This design was run with a modified .lib file in place of the original IHP SG13G2 PDK's. Gate delays, capacitances and power were changed (see the excerpt below), so these are not the results of the original IHP SG13G2. The PDK's .lef, .gds and wire RC files are unchanged.

==> config.mk <==
export PLATFORM = ihp-sg13g2
export DESIGN_NAME = outbuf_pingpong_ctrl
export DESIGN_NICKNAME = d
export VERILOG_FILES = /design/src/rtl/outbuf_pingpong_ctrl_pkg.sv /design/src/rtl/outbuf_pingpong_ctrl_pos.sv /design/src/rtl/outbuf_pingpong_ctrl.sv
export SDC_FILE = /design/constraint.sdc
export NUM_CORES = 1
export LEC_CHECK = 0
export ABC_CLOCK_PERIOD_IN_PS = 2200
export BUFFER_PORTS_ARGS = -buffer_cell sg13g2_buf_2
export CAP_MARGIN = 20
export CORE_AREA = 24 24 133 136
export CTS_CLUSTER_SIZE = 4
export DETAILED_ROUTE_END_ITERATION = 10
export DIE_AREA = 0 0 157 160
export LIB_FILES = /design/modified/sg13g2_stdcell_typ_1p20V_25C.lib
export PLACE_DENSITY_LB_ADDON = 0.05
export REMOVE_ABC_BUFFERS = 1
export SETUP_SLACK_MARGIN = 0.15
export SYNTH_ARGS = -nofsm -noshare
export SYNTH_HDL_FRONTEND = slang
export SYNTH_SLANG_ARGS = --single-unit
export TNS_END_PERCENT = 50
==> constraint.sdc <==
create_clock -name clk -period 2.2 [get_ports clk]
set_clock_uncertainty 0.05 [all_clocks]
set_input_delay 0.22 -clock clk [delete_from_list [all_inputs] [get_ports clk]]
set_output_delay 0.22 -clock clk [all_outputs]
set_load 0.005 [all_outputs]
==> src/rtl/outbuf_pingpong_ctrl_pkg.sv <==
// Shared types and width helpers for the output-buffer ping-pong sequencer.
package outbuf_pingpong_ctrl_pkg;

    localparam int DST_IMG_WIDTH_DEF  = 4096;
    localparam int DST_IMG_HEIGHT_DEF = 2160;
    localparam int LINES_PER_BUF_DEF  = 4;

    typedef enum logic [1:0] {
        BUF_EMPTY   = 2'd0,
        BUF_FILLING = 2'd1,
        BUF_FULL    = 2'd2
    } buf_state_e;

    typedef enum logic [1:0] {
        ST_IDLE = 2'd0,
        ST_RUN  = 2'd1,
        ST_DONE = 2'd2
    } fsm_state_e;

    // Address width for a count of n, never narrower than one bit.
    function automatic int addr_w(input int n);
        return (n > 1) ? $clog2(n) : 1;
    endfunction

    localparam int COL_W = addr_w(DST_IMG_WIDTH_DEF);
    localparam int ROW_W = addr_w(DST_IMG_HEIGHT_DEF);
    localparam int LN_W  = addr_w(LINES_PER_BUF_DEF);

endpackage

==> src/rtl/outbuf_pingpong_ctrl_pos.sv <==
// Column/line/row position counter with band-end and frame-end flags;
// one instance tracks the writer, another the reader.
module outbuf_pos_cnt #(
    parameter int W     = 4096,
    parameter int H     = 2160,
    parameter int L     = 4,
    parameter int COL_W = 12,
    parameter int ROW_W = 12,
    parameter int LN_W  = 2
) (
    input  logic             clk,
    input  logic             rst_n,
    input  logic             clear,
    input  logic             step,
    output logic [COL_W-1:0] col,
    output logic [LN_W-1:0]  line,
    output logic             band_end,
    output logic             frame_end
);

    logic [COL_W-1:0] col_q, col_d;
    logic [LN_W-1:0]  line_q, line_d;
    logic [ROW_W-1:0] row_q, row_d;
    logic             row_eol;
    logic             line_last;
    logic             row_last;

    assign row_eol   = (col_q == COL_W'(W - 1));
    assign line_last = (line_q == LN_W'(L - 1));
    assign row_last  = (row_q == ROW_W'(H - 1));
    assign band_end  = row_eol & (line_last | row_last);
    assign frame_end = row_eol & row_last;
    assign col       = col_q;
    assign line      = line_q;

    always_comb begin
        // NOTE: every target gets a default first so no path can infer a latch.
        col_d  = col_q;
        line_d = line_q;
        row_d  = row_q;
        if (clear) begin
            col_d  = '0;
            line_d = '0;
            row_d  = '0;
        end else if (step) begin
            if (!row_eol) begin
                col_d = col_q + 1'b1;
            end else begin
                col_d = '0;
                if (frame_end) begin
                    line_d = '0;
                    row_d  = '0;
                end else begin
                    line_d = band_end ? '0 : line_q + 1'b1;
                    row_d  = row_q + 1'b1;
                end
            end
        end
    end

    // NOTE: non-blocking assignments so every flop samples pre-edge values.
    always_ff @(posedge clk or negedge rst_n) begin
        if (!rst_n) begin
            col_q  <= '0;
            line_q <= '0;
            row_q  <= '0;
        end else begin
            col_q  <= col_d;
            line_q <= line_d;
            row_q  <= row_d;
        end
    end

endmodule

==> src/rtl/outbuf_pingpong_ctrl.sv <==
// Ping-pong output buffer sequencer: frame FSM, per-buffer state and
// read/write buffer selects steering the external line RAMs.
module outbuf_pingpong_ctrl
    import outbuf_pingpong_ctrl_pkg::*;
#(
    parameter int DST_IMG_WIDTH  = DST_IMG_WIDTH_DEF,
    parameter int DST_IMG_HEIGHT = DST_IMG_HEIGHT_DEF,
    parameter int LINES_PER_BUF  = LINES_PER_BUF_DEF,
    localparam int COL_W_P = addr_w(DST_IMG_WIDTH),
    localparam int ROW_W_P = addr_w(DST_IMG_HEIGHT),
    localparam int LN_W_P  = addr_w(LINES_PER_BUF)
) (
    input  logic               clk,
    input  logic               rst_n,
    input  logic               frame_start,
    input  logic               wr_valid,
    output logic               wr_ready,
    output logic               wr_bufsel,
    output logic [LN_W_P-1:0]  wr_line,
    output logic [COL_W_P-1:0] wr_col,
    output logic               rd_avail,
    input  logic               rd_take,
    output logic               rd_bufsel,
    output logic [LN_W_P-1:0]  rd_line,
    output logic [COL_W_P-1:0] rd_col,
    output logic               rd_eol,
    output logic               frame_done,
    output logic               busy
);

    fsm_state_e state_q, state_d;
    buf_state_e buf_q [2];
    buf_state_e buf_d [2];
    logic       wr_sel_q, wr_sel_d;
    logic       rd_sel_q, rd_sel_d;
    logic       wr_done_q, wr_done_d;
    logic       start_clr, wr_fire, rd_fire;
    logic       wr_band_end, wr_frame_end, rd_band_end, rd_frame_end;

    outbuf_pos_cnt #(
        .W(DST_IMG_WIDTH), .H(DST_IMG_HEIGHT), .L(LINES_PER_BUF),
        .COL_W(COL_W_P), .ROW_W(ROW_W_P), .LN_W(LN_W_P)
    ) u_wr_pos (
        .clk(clk), .rst_n(rst_n), .clear(start_clr), .step(wr_fire),
        .col(wr_col), .line(wr_line),
        .band_end(wr_band_end), .frame_end(wr_frame_end)
    );

    outbuf_pos_cnt #(
        .W(DST_IMG_WIDTH), .H(DST_IMG_HEIGHT), .L(LINES_PER_BUF),
        .COL_W(COL_W_P), .ROW_W(ROW_W_P), .LN_W(LN_W_P)
    ) u_rd_pos (
        .clk(clk), .rst_n(rst_n), .clear(start_clr), .step(rd_fire),
        .col(rd_col), .line(rd_line),
        .band_end(rd_band_end), .frame_end(rd_frame_end)
    );

    assign wr_bufsel = wr_sel_q;
    assign rd_bufsel = rd_sel_q;
    assign rd_eol    = (rd_col == COL_W_P'(DST_IMG_WIDTH - 1));

    always_comb begin
        state_d    = state_q;
        buf_d      = buf_q;
        wr_sel_d   = wr_sel_q;
        rd_sel_d   = rd_sel_q;
        wr_done_d  = wr_done_q;
        start_clr  = 1'b0;
        wr_ready   = 1'b0;
        rd_avail   = 1'b0;
        wr_fire    = 1'b0;
        rd_fire    = 1'b0;
        busy       = 1'b0;
        frame_done = 1'b0;
        case (state_q)
            ST_IDLE: begin
                if (frame_start) begin
                    state_d   = ST_RUN;
                    start_clr = 1'b1;
                    buf_d[0]  = BUF_EMPTY;
                    buf_d[1]  = BUF_EMPTY;
                    wr_sel_d  = 1'b0;
                    rd_sel_d  = 1'b0;
                    wr_done_d = 1'b0;
                end
            end
            ST_RUN: begin
                busy     = 1'b1;
                wr_ready = !wr_done_q && (buf_q[wr_sel_q] != BUF_FULL);
                rd_avail = (buf_q[rd_sel_q] == BUF_FULL);
                wr_fire  = wr_valid & wr_ready;
                rd_fire  = rd_take & rd_avail;
                // Writer and reader always own different buffers, so both updates can land.
                if (wr_fire) begin
                    if (wr_band_end) begin
                        buf_d[wr_sel_q] = BUF_FULL;
                        wr_sel_d        = ~wr_sel_q;
                        wr_done_d       = wr_frame_end;
                    end else begin
                        buf_d[wr_sel_q] = BUF_FILLING;
                    end
                end
                if (rd_fire && rd_band_end) begin
                    buf_d[rd_sel_q] = BUF_EMPTY;
                    rd_sel_d        = ~rd_sel_q;
                    if (rd_frame_end) begin
                        state_d = ST_DONE;
                    end
                end
            end
            ST_DONE: begin
                frame_done = 1'b1;
                state_d    = ST_IDLE;
            end
            default: state_d = ST_IDLE;
        endcase
    end

    always_ff @(posedge clk or negedge rst_n) begin
        if (!rst_n) begin
            state_q   <= ST_IDLE;
            buf_q[0]  <= BUF_EMPTY;
            buf_q[1]  <= BUF_EMPTY;
            wr_sel_q  <= 1'b0;
            rd_sel_q  <= 1'b0;
            wr_done_q <= 1'b0;
        end else begin
            state_q   <= state_d;
            buf_q     <= buf_d;
            wr_sel_q  <= wr_sel_d;
            rd_sel_q  <= rd_sel_d;
            wr_done_q <= wr_done_d;
        end
    end

endmodule

==> ihp-sg13g2_excerpts/config.mk <==
# Excerpt of ihp-sg13g2/config.mk
# A value set with ?= is a default, which the design's own settings replace.
export DONT_USE_CELLS += \
sg13g2_lgcp_1 \
sg13g2_sighold \
sg13g2_slgcp_1 \
sg13g2_dfrbp_2
export MIN_ROUTING_LAYER    ?= Metal2
export MAX_ROUTING_LAYER    ?= Metal5
==> ihp-sg13g2_excerpts/tech.lef <==
# Excerpt of ihp-sg13g2/lef/sg13g2_tech.lef
LAYER Metal2
  TYPE ROUTING ;
  DIRECTION VERTICAL ;
  PITCH 0.48 ;
  WIDTH 0.20 ;
END Metal2
LAYER Metal3
  TYPE ROUTING ;
  DIRECTION HORIZONTAL ;
  PITCH 0.42 ;
  WIDTH 0.20 ;
END Metal3
LAYER Metal4
  TYPE ROUTING ;
  DIRECTION VERTICAL ;
  PITCH 0.48 ;
  WIDTH 0.20 ;
END Metal4
LAYER Metal5
  TYPE ROUTING ;
  DIRECTION HORIZONTAL ;
  PITCH 0.42 ;
  WIDTH 0.20 ;
END Metal5
# Excerpt of ihp-sg13g2/lef/sg13g2_stdcell.lef
SITE CoreSite
  CLASS CORE ;
  SIZE 0.48 BY 3.78 ;
END CoreSite
==> ihp-sg13g2_excerpts/setRC.tcl <==
# Excerpt of ihp-sg13g2/setRC.tcl
# kohm/um and pF/um, for estimates until the routed wires are extracted.
set_layer_rc -layer Metal2 -resistance 2.53519E-03 -capacitance 1.69121E-04
set_layer_rc -layer Metal3 -resistance 1.54329E-03 -capacitance 1.82832E-04
set_layer_rc -layer Metal4 -resistance 6.31424E-04 -capacitance 1.66454E-04
set_layer_rc -layer Metal5 -resistance 6.84051E-04 -capacitance 8.57431E-05
set_wire_rc -signal -resistance 2.07259E-03 -capacitance 1.73072E-04
set_wire_rc -clock -resistance 2.48603E-03 -capacitance 1.44812E-04
==> ihp-sg13g2_excerpts/modified/cells.lib <==
/* modified .lib (not the original values) */
/* An excerpt, not the whole library; the values are the modified ones that the flow read. Cells:
   for some kinds of gate, the type with the most instances after synthesis of the first run. It
   also covers part of the worst setup path after layout of the first run. Delay tables are given
   for some arcs of that path, cut to the rows and columns near its slews and loads. Where several
   tables fit an arc's edges, the slowest sets its delay; tables that set no delay on this path are
   left out. Further tables are examples, with their first few index points only. Other cells,
   attributes and tables are omitted. */
/* /design/modified/sg13g2_stdcell_typ_1p20V_25C.lib (modified) */
library (sg13g2_stdcell_typ_1p20V_25C) {
  delay_model : table_lookup;
  capacitive_load_unit (1,pf);
  leakage_power_unit : "1pW";
  time_unit : "1ns";
  voltage_unit : "1V";
  nom_voltage : 1.2;
  power_lut_template (POWER_7x7ds1) {
    variable_1 : input_transition_time;
    variable_2 : total_output_net_capacitance;
  }
  lu_table_template (TIMING_DELAY_7x7ds1) {
    variable_1 : input_net_transition;
    variable_2 : total_output_net_capacitance;
  }
  power_lut_template (passive_POWER_7x1ds1) {
    variable_1 : input_transition_time;
  }
  cell (sg13g2_a21oi_1) {
    area : 9.072;
    cell_leakage_power : 59.528;
    pin (Y) {
      direction : "output";
      function : "!((A1*A2)+B1)";
      timing () {
        related_pin : "A1";
        timing_sense : negative_unate;
        timing_type : combinational;
        cell_fall (TIMING_DELAY_7x7ds1) {
          index_1 ("0.0186, 0.0966");
          index_2 ("0.001, 0.0234");
          values ( \
            "0.0386975, 0.131591", \
            "0.0672599, 0.172761" \
          );
        }
      }
      timing () {
        related_pin : "B1";
        timing_sense : negative_unate;
        timing_type : combinational;
        when : "(A1 * !A2)";
        cell_rise (TIMING_DELAY_7x7ds1) {
          index_1 ("0.3294, 0.6408, 1.263");
          index_2 ("0.001, 0.0234");
          values ( \
            "0.108232, 0.300599", \
            "0.138343, 0.389988", \
            "0.177735, 0.513141" \
          );
        }
      }
    }
    pin (A1) {
      direction : "input";
      capacitance : 0.00313448;
    }
    pin (A2) {
      direction : "input";
      capacitance : 0.00317147;
    }
    pin (B1) {
      direction : "input";
      capacitance : 0.00299342;
    }
  }
  cell (sg13g2_and2_1) {
    area : 9.072;
    cell_leakage_power : 89.4465;
    pin (X) {
      direction : "output";
      function : "(A*B)";
      timing () {
        related_pin : "A";
        timing_sense : positive_unate;
        timing_type : combinational;
        cell_rise (TIMING_DELAY_7x7ds1) {
          index_1 ("0.0186, 0.0966, 0.174");
          index_2 ("0.001, 0.0234");
          values ( \
            "0.0583418, 0.118872", \
            "0.0866687, 0.148056", \
            "0.105258, 0.167372" \
          );
        }
      }
    }
    pin (A) {
      direction : "input";
      capacitance : 0.00325448;
    }
    pin (B) {
      direction : "input";
      capacitance : 0.00324623;
    }
  }
  cell (sg13g2_buf_1) {
    area : 7.2576;
    cell_leakage_power : 107.007;
    pin (X) {
      direction : "output";
      function : "A";
      timing () {
        related_pin : "A";
        timing_sense : positive_unate;
        timing_type : combinational;
        cell_rise (TIMING_DELAY_7x7ds1) {
          index_1 ("0.0186, 0.0966");
          index_2 ("0.001, 0.0234, 0.039");
          values ( \
            "0.0382697, 0.0887925, 0.122346", \
            "0.0638902, 0.114906, 0.148514" \
          );
        }
      }
    }
    pin (A) {
      direction : "input";
      capacitance : 0.00242183;
    }
  }
  cell (sg13g2_dfrbpq_1) {
    area : 48.9888;
    cell_leakage_power : 234.837;
    pin (Q) {
      direction : "output";
      function : "IQ";
      timing () {
        related_pin : "CLK";
        timing_sense : non_unate;
        timing_type : rising_edge;
        cell_rise (TIMING_DELAY_7x7ds1) {
          index_1 ("0.0186, 0.0966");
          index_2 ("0.001, 0.0234, 0.039");
          values ( \
            "0.15006, 0.212694, 0.254277", \
            "0.186128, 0.249314, 0.291009" \
          );
        }
      }
    }
    pin (CLK) {
      direction : "input";
      capacitance : 0.00296356;
      internal_power () {
        rise_power (passive_POWER_7x1ds1) {
          index_1 ("0.0186, 0.0966, 0.174");
          values ( \
            "0.0104945, 0.0101275, 0.0101526" \
          );
        }
      }
    }
    pin (D) {
      direction : "input";
      capacitance : 0.00151899;
    }
    pin (RESET_B) {
      direction : "input";
      capacitance : 0.00544273;
    }
    ff (IQ,IQN) {
      clear : "RESET_B'";
      clocked_on : "CLK";
      next_state : "D";
    }
  }
  cell (sg13g2_inv_1) {
    area : 5.4432;
    cell_leakage_power : 49.7725;
    pin (Y) {
      direction : "output";
      function : "!(A)";
      timing () {
        related_pin : "A";
        timing_sense : negative_unate;
        timing_type : combinational;
        cell_rise (TIMING_DELAY_7x7ds1) {
          index_1 ("0.0186, 0.0966");
          index_2 ("0.001, 0.0234, 0.039");
          values ( \
            "0.0257059, 0.106121, 0.160171", \
            "0.0497917, 0.159224, 0.215427" \
          );
        }
      }
    }
    pin (A) {
      direction : "input";
      capacitance : 0.0029248;
    }
  }
  cell (sg13g2_mux2_1) {
    area : 18.144;
    cell_leakage_power : 145.34;
    pin (X) {
      direction : "output";
      function : "(!S*A0)+(S*A1)";
      timing () {
        related_pin : "A0";
        timing_sense : positive_unate;
        timing_type : combinational;
        cell_rise (TIMING_DELAY_7x7ds1) {
          index_1 ("0.0186, 0.0966");
          index_2 ("0.001, 0.0234");
          values ( \
            "0.0536561, 0.101618", \
            "0.0777754, 0.125964" \
          );
        }
      }
    }
    pin (A0) {
      direction : "input";
      capacitance : 0.00386496;
    }
    pin (A1) {
      direction : "input";
      capacitance : 0.00400961;
    }
    pin (S) {
      direction : "input";
      capacitance : 0.00701993;
    }
  }
  cell (sg13g2_nand2b_1) {
    area : 9.072;
    pin (Y) {
      direction : "output";
      function : "!(!A_N*B)";
      timing () {
        related_pin : "A_N";
        timing_sense : positive_unate;
        timing_type : combinational;
        cell_rise (TIMING_DELAY_7x7ds1) {
          index_1 ("0.0966, 0.174");
          index_2 ("0.001, 0.0234");
          values ( \
            "0.0803146, 0.142396", \
            "0.100086, 0.162736" \
          );
        }
      }
    }
    pin (A_N) {
      direction : "input";
      capacitance : 0.00237671;
    }
    pin (B) {
      direction : "input";
      capacitance : 0.00320689;
    }
  }
  cell (sg13g2_nand3_1) {
    area : 9.072;
    cell_leakage_power : 54.9264;
    pin (Y) {
      direction : "output";
      function : "!(A*B*C)";
      timing () {
        related_pin : "C";
        timing_sense : negative_unate;
        timing_type : combinational;
        cell_fall (TIMING_DELAY_7x7ds1) {
          index_1 ("0.0186, 0.0966");
          index_2 ("0.0234, 0.039");
          values ( \
            "0.180962, 0.268316", \
            "0.210337, 0.29816" \
          );
        }
      }
    }
    pin (A) {
      direction : "input";
      capacitance : 0.00305256;
    }
    pin (B) {
      direction : "input";
      capacitance : 0.00319006;
    }
    pin (C) {
      direction : "input";
      capacitance : 0.00315792;
    }
  }
  cell (sg13g2_nand4_1) {
    area : 10.8864;
    pin (Y) {
      direction : "output";
      function : "!(A*B*C*D)";
      timing () {
        related_pin : "B";
        timing_sense : negative_unate;
        timing_type : combinational;
        cell_fall (TIMING_DELAY_7x7ds1) {
          index_1 ("0.174, 0.3294, 0.6408");
          index_2 ("0.0234, 0.039");
          values ( \
            "0.292899, 0.409307", \
            "0.344818, 0.466085", \
            "0.430982, 0.566525" \
          );
        }
      }
    }
    pin (A) {
      direction : "input";
      capacitance : 0.00304329;
    }
    pin (B) {
      direction : "input";
      capacitance : 0.00319096;
    }
    pin (C) {
      direction : "input";
      capacitance : 0.00321081;
    }
    pin (D) {
      direction : "input";
      capacitance : 0.0031793;
    }
  }
  cell (sg13g2_nor2_1) {
    area : 7.2576;
    cell_leakage_power : 79.6066;
    pin (Y) {
      direction : "output";
      function : "!(A+B)";
      internal_power () {
        related_pin : "B";
        rise_power (POWER_7x7ds1) {
          index_1 ("0.0186, 0.0966, 0.174");
          index_2 ("0.001, 0.0234, 0.039");
          values ( \
            "0.0013741, 0.00163111, 0.00163265", \
            "0.00132278, 0.0014753, 0.00149715", \
            "0.00141757, 0.00146169, 0.0014734" \
          );
        }
      }
    }
    pin (A) {
      direction : "input";
      capacitance : 0.00301027;
    }
    pin (B) {
      direction : "input";
      capacitance : 0.00288987;
    }
  }
  cell (sg13g2_nor4_2) {
    area : 21.7728;
    pin (Y) {
      direction : "output";
      function : "!(A+B+C+D)";
      timing () {
        related_pin : "C";
        timing_sense : negative_unate;
        timing_type : combinational;
        cell_rise (TIMING_DELAY_7x7ds1) {
          index_1 ("0.0966, 0.174, 0.3294");
          index_2 ("0.001, 0.0468");
          values ( \
            "0.109407, 0.372998", \
            "0.124526, 0.396071", \
            "0.146212, 0.442824" \
          );
        }
      }
    }
    pin (A) {
      direction : "input";
      capacitance : 0.00570129;
    }
    pin (B) {
      direction : "input";
      capacitance : 0.00565999;
    }
    pin (C) {
      direction : "input";
      capacitance : 0.00561534;
    }
    pin (D) {
      direction : "input";
      capacitance : 0.00547863;
    }
  }
  cell (sg13g2_o21ai_1) {
    area : 9.072;
    cell_leakage_power : 72.1848;
    pin (Y) {
      direction : "output";
      function : "!((A1+A2)*B1)";
      timing () {
        related_pin : "A1";
        timing_sense : negative_unate;
        timing_type : combinational;
        cell_rise (TIMING_DELAY_7x7ds1) {
          index_1 ("0.0186, 0.0966");
          index_2 ("0.001, 0.0234");
          values ( \
            "0.0461206, 0.154303", \
            "0.0657903, 0.176662" \
          );
        }
      }
    }
    pin (A1) {
      direction : "input";
      capacitance : 0.00407958;
    }
    pin (A2) {
      direction : "input";
      capacitance : 0.00404213;
    }
    pin (B1) {
      direction : "input";
      capacitance : 0.00388365;
    }
  }
  cell (sg13g2_or2_1) {
    area : 9.072;
    cell_leakage_power : 101.108;
    pin (X) {
      direction : "output";
      function : "(A+B)";
      timing () {
        related_pin : "A";
        timing_sense : positive_unate;
        timing_type : combinational;
        cell_rise (TIMING_DELAY_7x7ds1) {
          index_1 ("0.0186, 0.0966");
          index_2 ("0.001, 0.0234");
          values ( \
            "0.0417114, 0.0905323", \
            "0.0692125, 0.118421" \
          );
        }
      }
    }
    pin (A) {
      direction : "input";
      capacitance : 0.002765;
    }
    pin (B) {
      direction : "input";
      capacitance : 0.00257277;
    }
  }
  cell (sg13g2_xnor2_1) {
    area : 14.5152;
    cell_leakage_power : 101.279;
    pin (Y) {
      direction : "output";
      function : "!(A^B)";
      timing () {
        related_pin : "A";
        timing_sense : non_unate;
        timing_type : combinational;
        cell_rise (TIMING_DELAY_7x7ds1) {
          index_1 ("0.0186, 0.0966, 0.174");
          index_2 ("0.001, 0.0234");
          values ( \
            "0.0625555, 0.214377", \
            "0.0942285, 0.25137", \
            "0.113904, 0.283322" \
          );
        }
      }
      internal_power () {
        related_pin : "B";
        rise_power (POWER_7x7ds1) {
          index_1 ("0.0186, 0.0966, 0.174");
          index_2 ("0.001, 0.0234");
          values ( \
            "0.0058069, 0.00578277", \
            "0.00556075, 0.00567584", \
            "0.00556483, 0.00568601" \
          );
        }
      }
    }
    pin (A) {
      direction : "input";
      capacitance : 0.00674615;
    }
    pin (B) {
      direction : "input";
      capacitance : 0.00610597;
    }
  }
}
# results with the modified .lib
# Use of the excerpt's cells after synthesis of the first run
# synth_cell_usage
cell,n,total_area_um2
nor2_1,65,471.7
dfrbpq_1,61,2988.3
nand3_1,24,217.7
xnor2_1,20,290.3
nand4_1,18,196.0
inv_1,14,76.2
o21ai_1,12,108.9
buf_1,10,72.6
and2_1,9,81.6
a21oi_1,8,72.6
nand2b_1,5,45.4
mux2_1,4,72.6
nor4_2,2,43.5
or2_1,2,18.1
types not in the excerpt (17),95,1052.2
total,349,5807.7

# Cell delays on the worst setup path of the routed design of the first run
# With extracted wires. A load is pins plus wire; the timer also models wire resistance, so a delay can differ from the table's value at that load.
# layout_path_start
path_type,reg-to-reg
launch_clock_arrival_ns,0.2533
# layout_arcs
cell,arc,edge_in_out,input_wire_delay_ns,input_transition_ns,output_load_pF,cell_delay_ns
dfrbpq_1,CLK->Q,rise->rise,0.0000,0.0230,0.0178,0.1990
nand3_1,C->Y,rise->fall,0.0001,0.0769,0.0330,0.2564
nor4_2,C->Y,fall->rise,0.0002,0.2680,0.0310,0.3250
nand4_1,B->Y,rise->fall,0.0006,0.3072,0.0356,0.4316
a21oi_1,B1->Y,fall->rise,0.0002,0.4011,0.0072,0.1724
nand2b_1,A_N->Y,rise->rise,0.0001,0.1368,0.0039,0.0986
a21oi_1,A1->Y,rise->fall,0.0000,0.0328,0.0028,0.0517
# layout_path_end
arrival_time_ns,1.7893
required_time_ns,2.2849
path_slack_ns,0.4957

# results with the modified .lib
==> metrics.md, run 1 <==
| Metric | Value |
|---|---|
| Sequential element share of the synthesized area | 0.5145 |
| Vias in the first global route | 2,683 |
| Status | finished, violations left |
| Power per standard cell area | 364.0 mW/mm2 |
| Final Hold Fails | 0 |
| Most common cell in the netlist | nor2_1 |
| Final wirelength | 9925 um |
| Kind of critical path | register to register |
| Max-fanout violation count | 1 |
| P_int | 1.942 mW |
| Starting DRT DRC Count | 118 |
| Worst path most repeated cell | a21oi_1 |
| Largest delay contributor family on the critical path | simple AND/OR/NAND/NOR gates |
| Comb pwr share | 0.055 |
| Die W | 157 um |
| CTS Buf Count | 17 |
| Tcrit/Tclk final | 0.7747 |
| Die ar. | 0.02512 mm2 |
| Slowest-stage cell, CP | nand4_1 |
| Vias per inst | 6.084 |
| Die H | 160 um |
| Synth Area per Inst | 16.64 um2 |
| Sinks on Clock Net | 61 |
| Final nets | 419 |
| Rows | 28 |
| Total GRT Usage | 0.05878 |
| Top cells by area, synth | dfrbpq_1 (51%), nor2_1 (8.1%), xnor2_1 (5.0%) |
| Buffers plus inverters on the worst setup path | 0 |
| Clock buffer depth | 2 |
| CTS clock-pin slew for the worst setup and hold paths | 0.02 ns |
| CP required | 2.28 ns |
| DP HPWL | 7541 um |
| Critical Path End Type | register |
| Crit-path cells | nand3_1 -> nor4_2 -> nand4_1 -> a21oi_1 -> nand2b_1 -> a21oi_1 |
| Failing checks | fanout limit |
| Tapcells | 0 |
| First-pass DRT Iterations | 5 |
| Worst slew pin tran | 0.4011 ns |
| Switching power | 0.4605 mW |
| Wire length on Metal3 | 4473 um |
| Crit path arrival time | 1.79 ns |
| Synth warnings | 1 |
| MaxCap Viol Count | 0 |
| Max Slew Vio Count | 0 |
| WL/cell | 23.92 um |
| Share of post-route cells with drive strength above 1 | 0.1494 |
| H-tree Lvls | 4 |
| Placed instance count | 395 |
| Worst hold path class | input port to async pin |
| Top cells by count, synth | nor2_1 (65), dfrbpq_1 (61), nand3_1 (24) |
| Final std cells w/o fill | 415 |
| Antenna violations before repair | 0 |
| Core area | 0.01153 mm2 |
| Detailed-route via count | 2,525 |
| Share of the synthesized area in the top cell type | 0.5145 |
| Switching share of power | 0.1917 |
| Clock latency on the worst-skew pair | 0.25 ns |
| Area leader, netlist | dfrbpq_1 |
| Leakage | 296.7 nW |
| Gate Count Post-Synth | 349 |
| Hold WS | 0.1275 ns |
| Port buffer count | 39 |
| N_diodes | 0 |
| TNS Setup | 0 ns |
| Cts repair resizes | 0 |
| Crit Path Max Fanout | 8 |
| Ports | 40 |
| Dpl ws | 0.5033 ns |
| Endpoints failing setup | 0 |
| ANT nets after route | 0 |
| Initial cell density of the core | 0.5036 |
| Most used DFF post-synth | dfrbpq_1 |
| Yosys cell types | 31 |
| Synthesized flop and latch total | 61 |
| Critical path's largest stage delay | 0.43 ns |
| Synth Cell Area | 0.005808 mm2 |
| Largest net degree at the start of global routing | 17 |
| # hold bufs at CTS | 0 |
| Final WS setup | 0.4957 ns |
| Final critical-path required period | 1.704 ns |
| Grt ovf | 0 |
| DR DRC count | 0 |
| TritonCTS clock tree | built |
| Placed instance area | 0.006193 mm2 |
| Area growth, synth to finish | 13.65% |
| Peak VDD IR | 9.965 mV |
| Metal4 wire len | 217 um |
| Part of the power in registers | 0.656 |
| RSZ-0062 raised after global routing | no |
| Clock share of power | 0.288 |
| Clock root buffer | buf_4 |
| Slew headroom | 0.8400 |
| Global-route wire length before repair | 16,730 um |
| FMAX | 0.5867 GHz |
| Post-CTS setup buffers | 0 |
| CP Launch Type | register |
| Routability cong. | 0.4980 |
| Metal2 Routed Length | 5209 um |
| Fin area | 0.006601 mm2 |
==> power groups by stage <==
stage	sequential, mW	clock (mW)	combinational, mW
final	1.58	0.693	0.133
after global routing	1.59	0.763	0.152
after CTS	1.58	0.712	0.137
after detailed placement	1.59	0	0.137
after global placement	1.58	0	0.134
after floorplan	1.58	0	0.0624
==> worst register-to-register path, stage by stage, from the launching register on <==
cell and delay, ns:
dfrbpq_1 0.20, nand3_1 0.26, nor4_2 0.33, nand4_1 0.43, a21oi_1 0.17, nand2b_1 0.10
a21oi_1 0.05
==> path summary, 6_finish.rpt <==
kind / startpoint / end / slack, ns / cells after the start
worst max-delay path: u_rd_pos.col[4] / u_rd_pos.row_q[6] / 0.50 / 6
worst min-delay path: rst_n / state_q[1] / 0.13 / 1
worst max register to register: u_rd_pos.col[4] / u_rd_pos.row_q[6] / 0.50 / 6
worst min register to register: buf_q[2] / buf_q[2] / 0.22 / 2
max in group asynchronous: rst_n / u_wr_pos.row_q[6] / 1.39 / 4
min in group clk: rd_take / state_q[1] / 0.14 / 3
==> flip-flops by register name, indices dropped and copies added (netlist names) <==
register,flops
u_wr_pos.line,2
buf_q,4
rd_bufsel,1
u_rd_pos.col,12
wr_done_q,1
wr_bufsel,1
u_wr_pos.col,12
u_wr_pos.row_q,12
u_rd_pos.line,2
state_q,2
u_rd_pos.row_q,12
==> layout by cell type (no fill, tap or decap) <==
cell,n
a21o_1,3
a21oi_1,8
a22oi_1,5
and2_1,9
and3_1,5
and4_1,6
buf_1,20
buf_2,39
buf_4,1
buf_8,16
dfrbpq_1,61
inv_1,17
inv_2,1
mux2_1,4
nand2_1,19
nand2_2,1
nand2b_1,5
nand3_1,24
nand3b_1,3
nand4_1,18
nor2_1,65
nor2_2,1
nor2b_1,9
nor3_1,11
nor3_2,1
nor4_1,7
nor4_2,2
o21ai_1,12
or2_1,2
or3_1,1
xnor2_1,20
xor2_1,19
==> per-layer routing <==
layer	part of all wire	track usage	vias to the layer above
Metal5	0.0025	0	-
Metal2	0.52	0.1446	1114
Metal3	0.45	0.09487	35
Metal1	-	-	1373
Metal4	0.022	0.0003545	3
==> kinds of logic (layout without fill, tap and decap cells) <==
family / after synthesis / after routing / synth area share
AO/OA/AOI/OAI: 28 / 28 / 0.04714
XOR/XNOR: 39 / 39 / 0.09747
buffers and inverters: 28 / 94 / 0.03405
flip-flops: 61 / 61 / 0.5145
multiplexers: 4 / 4 / 0.01250
AND/OR/NAND/NOR: 189 / 189 / 0.2943
==> through the flow <==
stage / utilization / power, mW
after CTS: 0.5724 / 2.426
after detailed placement: 0.5370 / 1.724
after floorplan: - / 1.637
after global routing: 0.5724 / 2.502
final: 0.5724 / 2.403
after global placement: 0.5370 / 1.717
==> area by class of cell <==
class / instances / area (um2)
clock buffers: 17 / 391.9
clock inverters: 3 / 16.33
fillers: 644 / 4932
flip-flops and latches: 61 / 2988
inverters: 15 / 83.46
repair buffers: 59 / 499.0
multi-input cells: 260 / 2622
Note: power is estimated with default switching activity, not from simulation.
==> inputs of run 2 (changes only) <==
--- a/config.mk
+++ b/config.mk
@@ -5,13 +5,14 @@
 export SDC_FILE = /design/constraint.sdc
 export NUM_CORES = 1
 export LEC_CHECK = 0
-export ABC_CLOCK_PERIOD_IN_PS = 2200
+export ABC_AREA = 1
+export ABC_CLOCK_PERIOD_IN_PS = 1500
 export BUFFER_PORTS_ARGS = -buffer_cell sg13g2_buf_2
 export CAP_MARGIN = 20
-export CORE_AREA = 24 24 133 136
+export CORE_AREA = 24 24 134 137
 export CTS_CLUSTER_SIZE = 4
 export DETAILED_ROUTE_END_ITERATION = 10
-export DIE_AREA = 0 0 157 160
+export DIE_AREA = 0 0 158 161
 export LIB_FILES = /design/modified/sg13g2_stdcell_typ_1p20V_25C.lib
 export PLACE_DENSITY_LB_ADDON = 0.05
 export REMOVE_ABC_BUFFERS = 1
==> constraint.sdc (replaced) <==
create_clock -name clk -period 1.5 [get_ports clk]
set_clock_uncertainty 0.05 [all_clocks]
set_input_delay 0.15 -clock clk [delete_from_list [all_inputs] [get_ports clk]]
set_output_delay 0.15 -clock clk [all_outputs]
set_load 0.005 [all_outputs]
# results with the modified .lib
==> run 2 against run 1 <==
The flow still finishes with violations (fanout limit). Final cell count up 27%. Critical path type is now register to output port. Routed wire length grew 11%. Core utilization grew 2.9 points. Largest power group unchanged. Design area up 9.8%.
==> metrics.md, run 2 <==
| Metric | Value |
|---|---|
| Status | finished, violations left |
| Failing checks | fanout limit |
| ANT nets after route | 0 (unchanged) |
| TNS Setup | 0 ns (unchanged) |
| Metal2 Routed Length | 6168 um (+18%) |
| Final std cells w/o fill | 529 (+27%) |
| Power per standard cell area | 559.6 mW/mm2 (+54%) |
| Final critical-path required period | 1.273 ns |
| Final Hold Fails | 0 (unchanged) |
| Global-route wire length before repair | 17,570 um (+5.0%) |
| Clock root buffer | buf_4 |
| Detailed-route via count | 3,008 (+19%) |
| Comb pwr share | 0.115 (+0.060) |
| Core area | 0.01205 mm2 (+4.5%) |
| First-pass DRT Iterations | 4 (-1) |
| Wire length on Metal3 | 4733 um (+5.8%) |
| Worst hold path class | input port to async pin |
| Starting DRT DRC Count | 115 (-2.5%) |
| Initial cell density of the core | 0.4886 (-0.01499) |
| Yosys cell types | 31 (unchanged) |
| Combinational family with the most area after synthesis | simple AND/OR/NAND/NOR gates |
| Most frequent cells in the layout | buf_1 (63), nor2_1 (54), dfrbpq_1 (53), inv_1 (47), buf_2 (45) |
| MaxCap Viol Count | 0 (unchanged) |
| Placed instance count | 475 (+20%) |
| Switching share of power | 0.2272 (+0.03555) |
| Sinks on Clock Net | 61 (unchanged) |
| Area growth, synth to finish | 23.14% |
| Compound-Gate Fraction of Synth Area | 0.1100 (+0.06285) |
| Cell count along the critical path | 6 (unchanged) |
| Top cells by count, synth | dfrbpq_1 (61), nor2_1 (59), inv_1 (51) |
| Switching power | 0.9218 mW (+100%) |
| Crit path arrival time | 1.07 ns (-0.72 ns) |
| Part of the power in registers | 0.635 (-0.021) |
| CP Launch Point | state_q[0] |
| Critical Path End Type | output port |
| Share of the synthesized area in the top cell type | 0.5076 (-0.006977) |
| FMAX | 0.7856 GHz |
| R2r setup slk | 0.23 ns (-0.27 ns) |
| Total GRT Usage | 0.06032 (+0.001535) |
| DP HPWL | 8331 um (+10%) |
| Worst slew pin tran | 0.1929 ns (-0.2081 ns) |
| Routability cong. | 0.4634 (-6.9%) |
| CP Launch Type | register |
| TritonCTS clock tree | built |
| Clock share of power | 0.250 (-0.038) |
| Dpl ws | 0.1194 ns (-0.3839 ns) |
| Crit Path Max Fanout | 5 (-3) |
| Placed instance area | 0.006467 mm2 (+4.4%) |
| N_diodes | 0 (unchanged) |
| Gate Count Post-Synth | 405 (+16%) |
| Slowest-stage cell, CP | dfrbpq_1 |
| Slew headroom | 0.9231 (+0.08301) |
| Vias per inst | 5.686 (-6.5%) |
| Xor/xnor cell area share of the yosys netlist | 0.009862 (-0.08761) |
| Kind of critical path | register to output port |
| Largest delay contributor family on the critical path | buffers and inverters |
| Metal4 wire len | 152 um (-30%) |
| Max Slew Vio Count | 0 (unchanged) |
| Grt ovf | 0 (unchanged) |
| Synthesized flop and latch total | 61 (unchanged) |
| Die W | 158 um (+0.64%) |
| Critical path's largest stage delay | 0.20 ns (-0.23 ns) |
| Endpoints failing setup | 0 (unchanged) |
| Die ar. | 0.02544 mm2 (+1.3%) |
| DR DRC count | 0 (unchanged) |
| WL/cell | 20.91 um (-13%) |
| Synth Cell Area | 0.005888 mm2 (+1.4%) |
| Top cells by area, synth | dfrbpq_1 (51%), nor2_1 (7.3%), o21ai_1 (6.8%) |
| Power Total | 4.057 mW (+69%) |
| CTS Buf Count | 17 (unchanged) |
| Final wirelength | 11,060 um (+11%) |
| Most common cell in the netlist | dfrbpq_1 |
| Leakage | 295.5 nW (-0.41%) |
| Post-synthesis mux area share | 0 (-0.01250) |
| Crit-path cells | inv_1 -> nor2_2 -> buf_1 -> inv_1 -> nor2_1 -> buf_2 |
| # hold bufs at CTS | 0 (unchanged) |
| Buffers plus inverters on the worst setup path | 4 (+4) |
| Largest net degree at the start of global routing | 17 (unchanged) |
| Final WS setup | 0.2271 ns (-0.2686 ns) |
| Clock buffer depth | 2 (unchanged) |
| Commonest non-fill, non-tap cell in the layout | buf_1 |
| Worst path most repeated cell | inv_1 |
| Ports | 40 (unchanged) |
| Synth warnings | 1 (unchanged) |
| Peak VDD IR | 4.972 mV (-50%) |
| Sequential element share of the synthesized area | 0.5076 (-0.006977) |
| Clock latency on the worst-skew pair | 0.25 ns (about the same) |
| Port buffer count | 39 (unchanged) |
| Rows | 29 (+3.6%) |
| Vias in the first global route | 2,960 (+10%) |
| Antenna violations before repair | 0 (unchanged) |
| Area leader, netlist | dfrbpq_1 |
| R2R Path Start | u_rd_pos.col[0] |
| Critical R2R Capture | u_rd_pos.col[10] |
| Tcrit/Tclk final | 0.8486 |
| Share of post-route cells with drive strength above 1 | 0.2250 (+0.07556) |
| Reg2Reg Depth | 9 (+3) |
| CP required | 1.30 ns (-0.98 ns) |
| RSZ-0062 raised after global routing | yes |
| Synth Area per Inst | 14.54 um2 (-13%) |
| Fin area | 0.007250 mm2 (+9.8%) |
| Final nets | 533 (+27%) |
| Die H | 161 um (+0.63%) |
| Final core occ | 0.6017 (+0.02934) |
| H-tree Lvls | 4 (unchanged) |
| CP endpoint | wr_ready |
| Most used DFF post-synth | dfrbpq_1 |
| Simple-Gate Fraction of Synth Area | 0.3113 (+0.01697) |
| CTS clock-pin slew for the worst setup and hold paths | 0.02 ns (about the same) |
| Tapcells | 0 (unchanged) |
| Hold WS | 0.04691 ns (-0.08055 ns) |
| P_int | 3.135 mW (+61%) |
| Max-fanout violation count | 1 (unchanged) |
run 2: final cells by class:
class	instances	area [um2]
Multi-Input combinational cell	282	2611
Sequential cell	61	3003
Inverter	55	319.3
Clock buffer	17	391.9
Fill cell	657	4799
Clock inverter	3	16.33
Timing Repair Buffer	111	909.0
run 2: power by group through the flow:
stage / registers [mW] / clock network, mW / logic (mW)
5_1_grt: 2.60 / 1.11 / 0.544
4_1_cts: 2.56 / 1.04 / 0.464
2_1_floorplan: 2.54 / 0 / 0.262
6_report: 2.58 / 1.01 / 0.468
3_3_place_gp: 2.57 / 0 / 0.453
3_5_place_dp: 2.57 / 0 / 0.456
run 2: worst min path at each step:
stage / from / to / slack (ns) / cells after the start
6_report: rst_n / u_wr_pos.line[1] / 0.05 / 1
5_1_grt: rst_n / u_wr_pos.line[1] / 0.04 / 1
4_1_cts: rst_n / u_wr_pos.line[1] / 0.04 / 1
3_5_place_dp: wr_done_q / wr_done_q / 0.22 / 2
3_3_place_gp: wr_done_q / wr_done_q / 0.22 / 2
2_1_floorplan: rst_n / buf_q[0] / 0.19 / 0
run 2: routing by layer:
metal | global-route usage | vias up | share of wire
Metal3 | 0.09803 | 42 | 0.43
Metal5 | 0 | - | 0.00090
Metal2 | 0.1480 | 1329 | 0.56
Metal4 | 0 | 2 | 0.014
Metal1 | - | 1635 | -
run 2: what timing repair did:
action	CTS	global route
gates resized for setup	1	33
pin swaps	2	15
setup buffers	4	30
gates cloned	0	0
endpoints found under the setup margin	15	46
run 2: cells by family after synthesis:
family,Yosys count
compound gates,68
xor+xnor,4
flops,61
simple gates,210
buf+inv,62
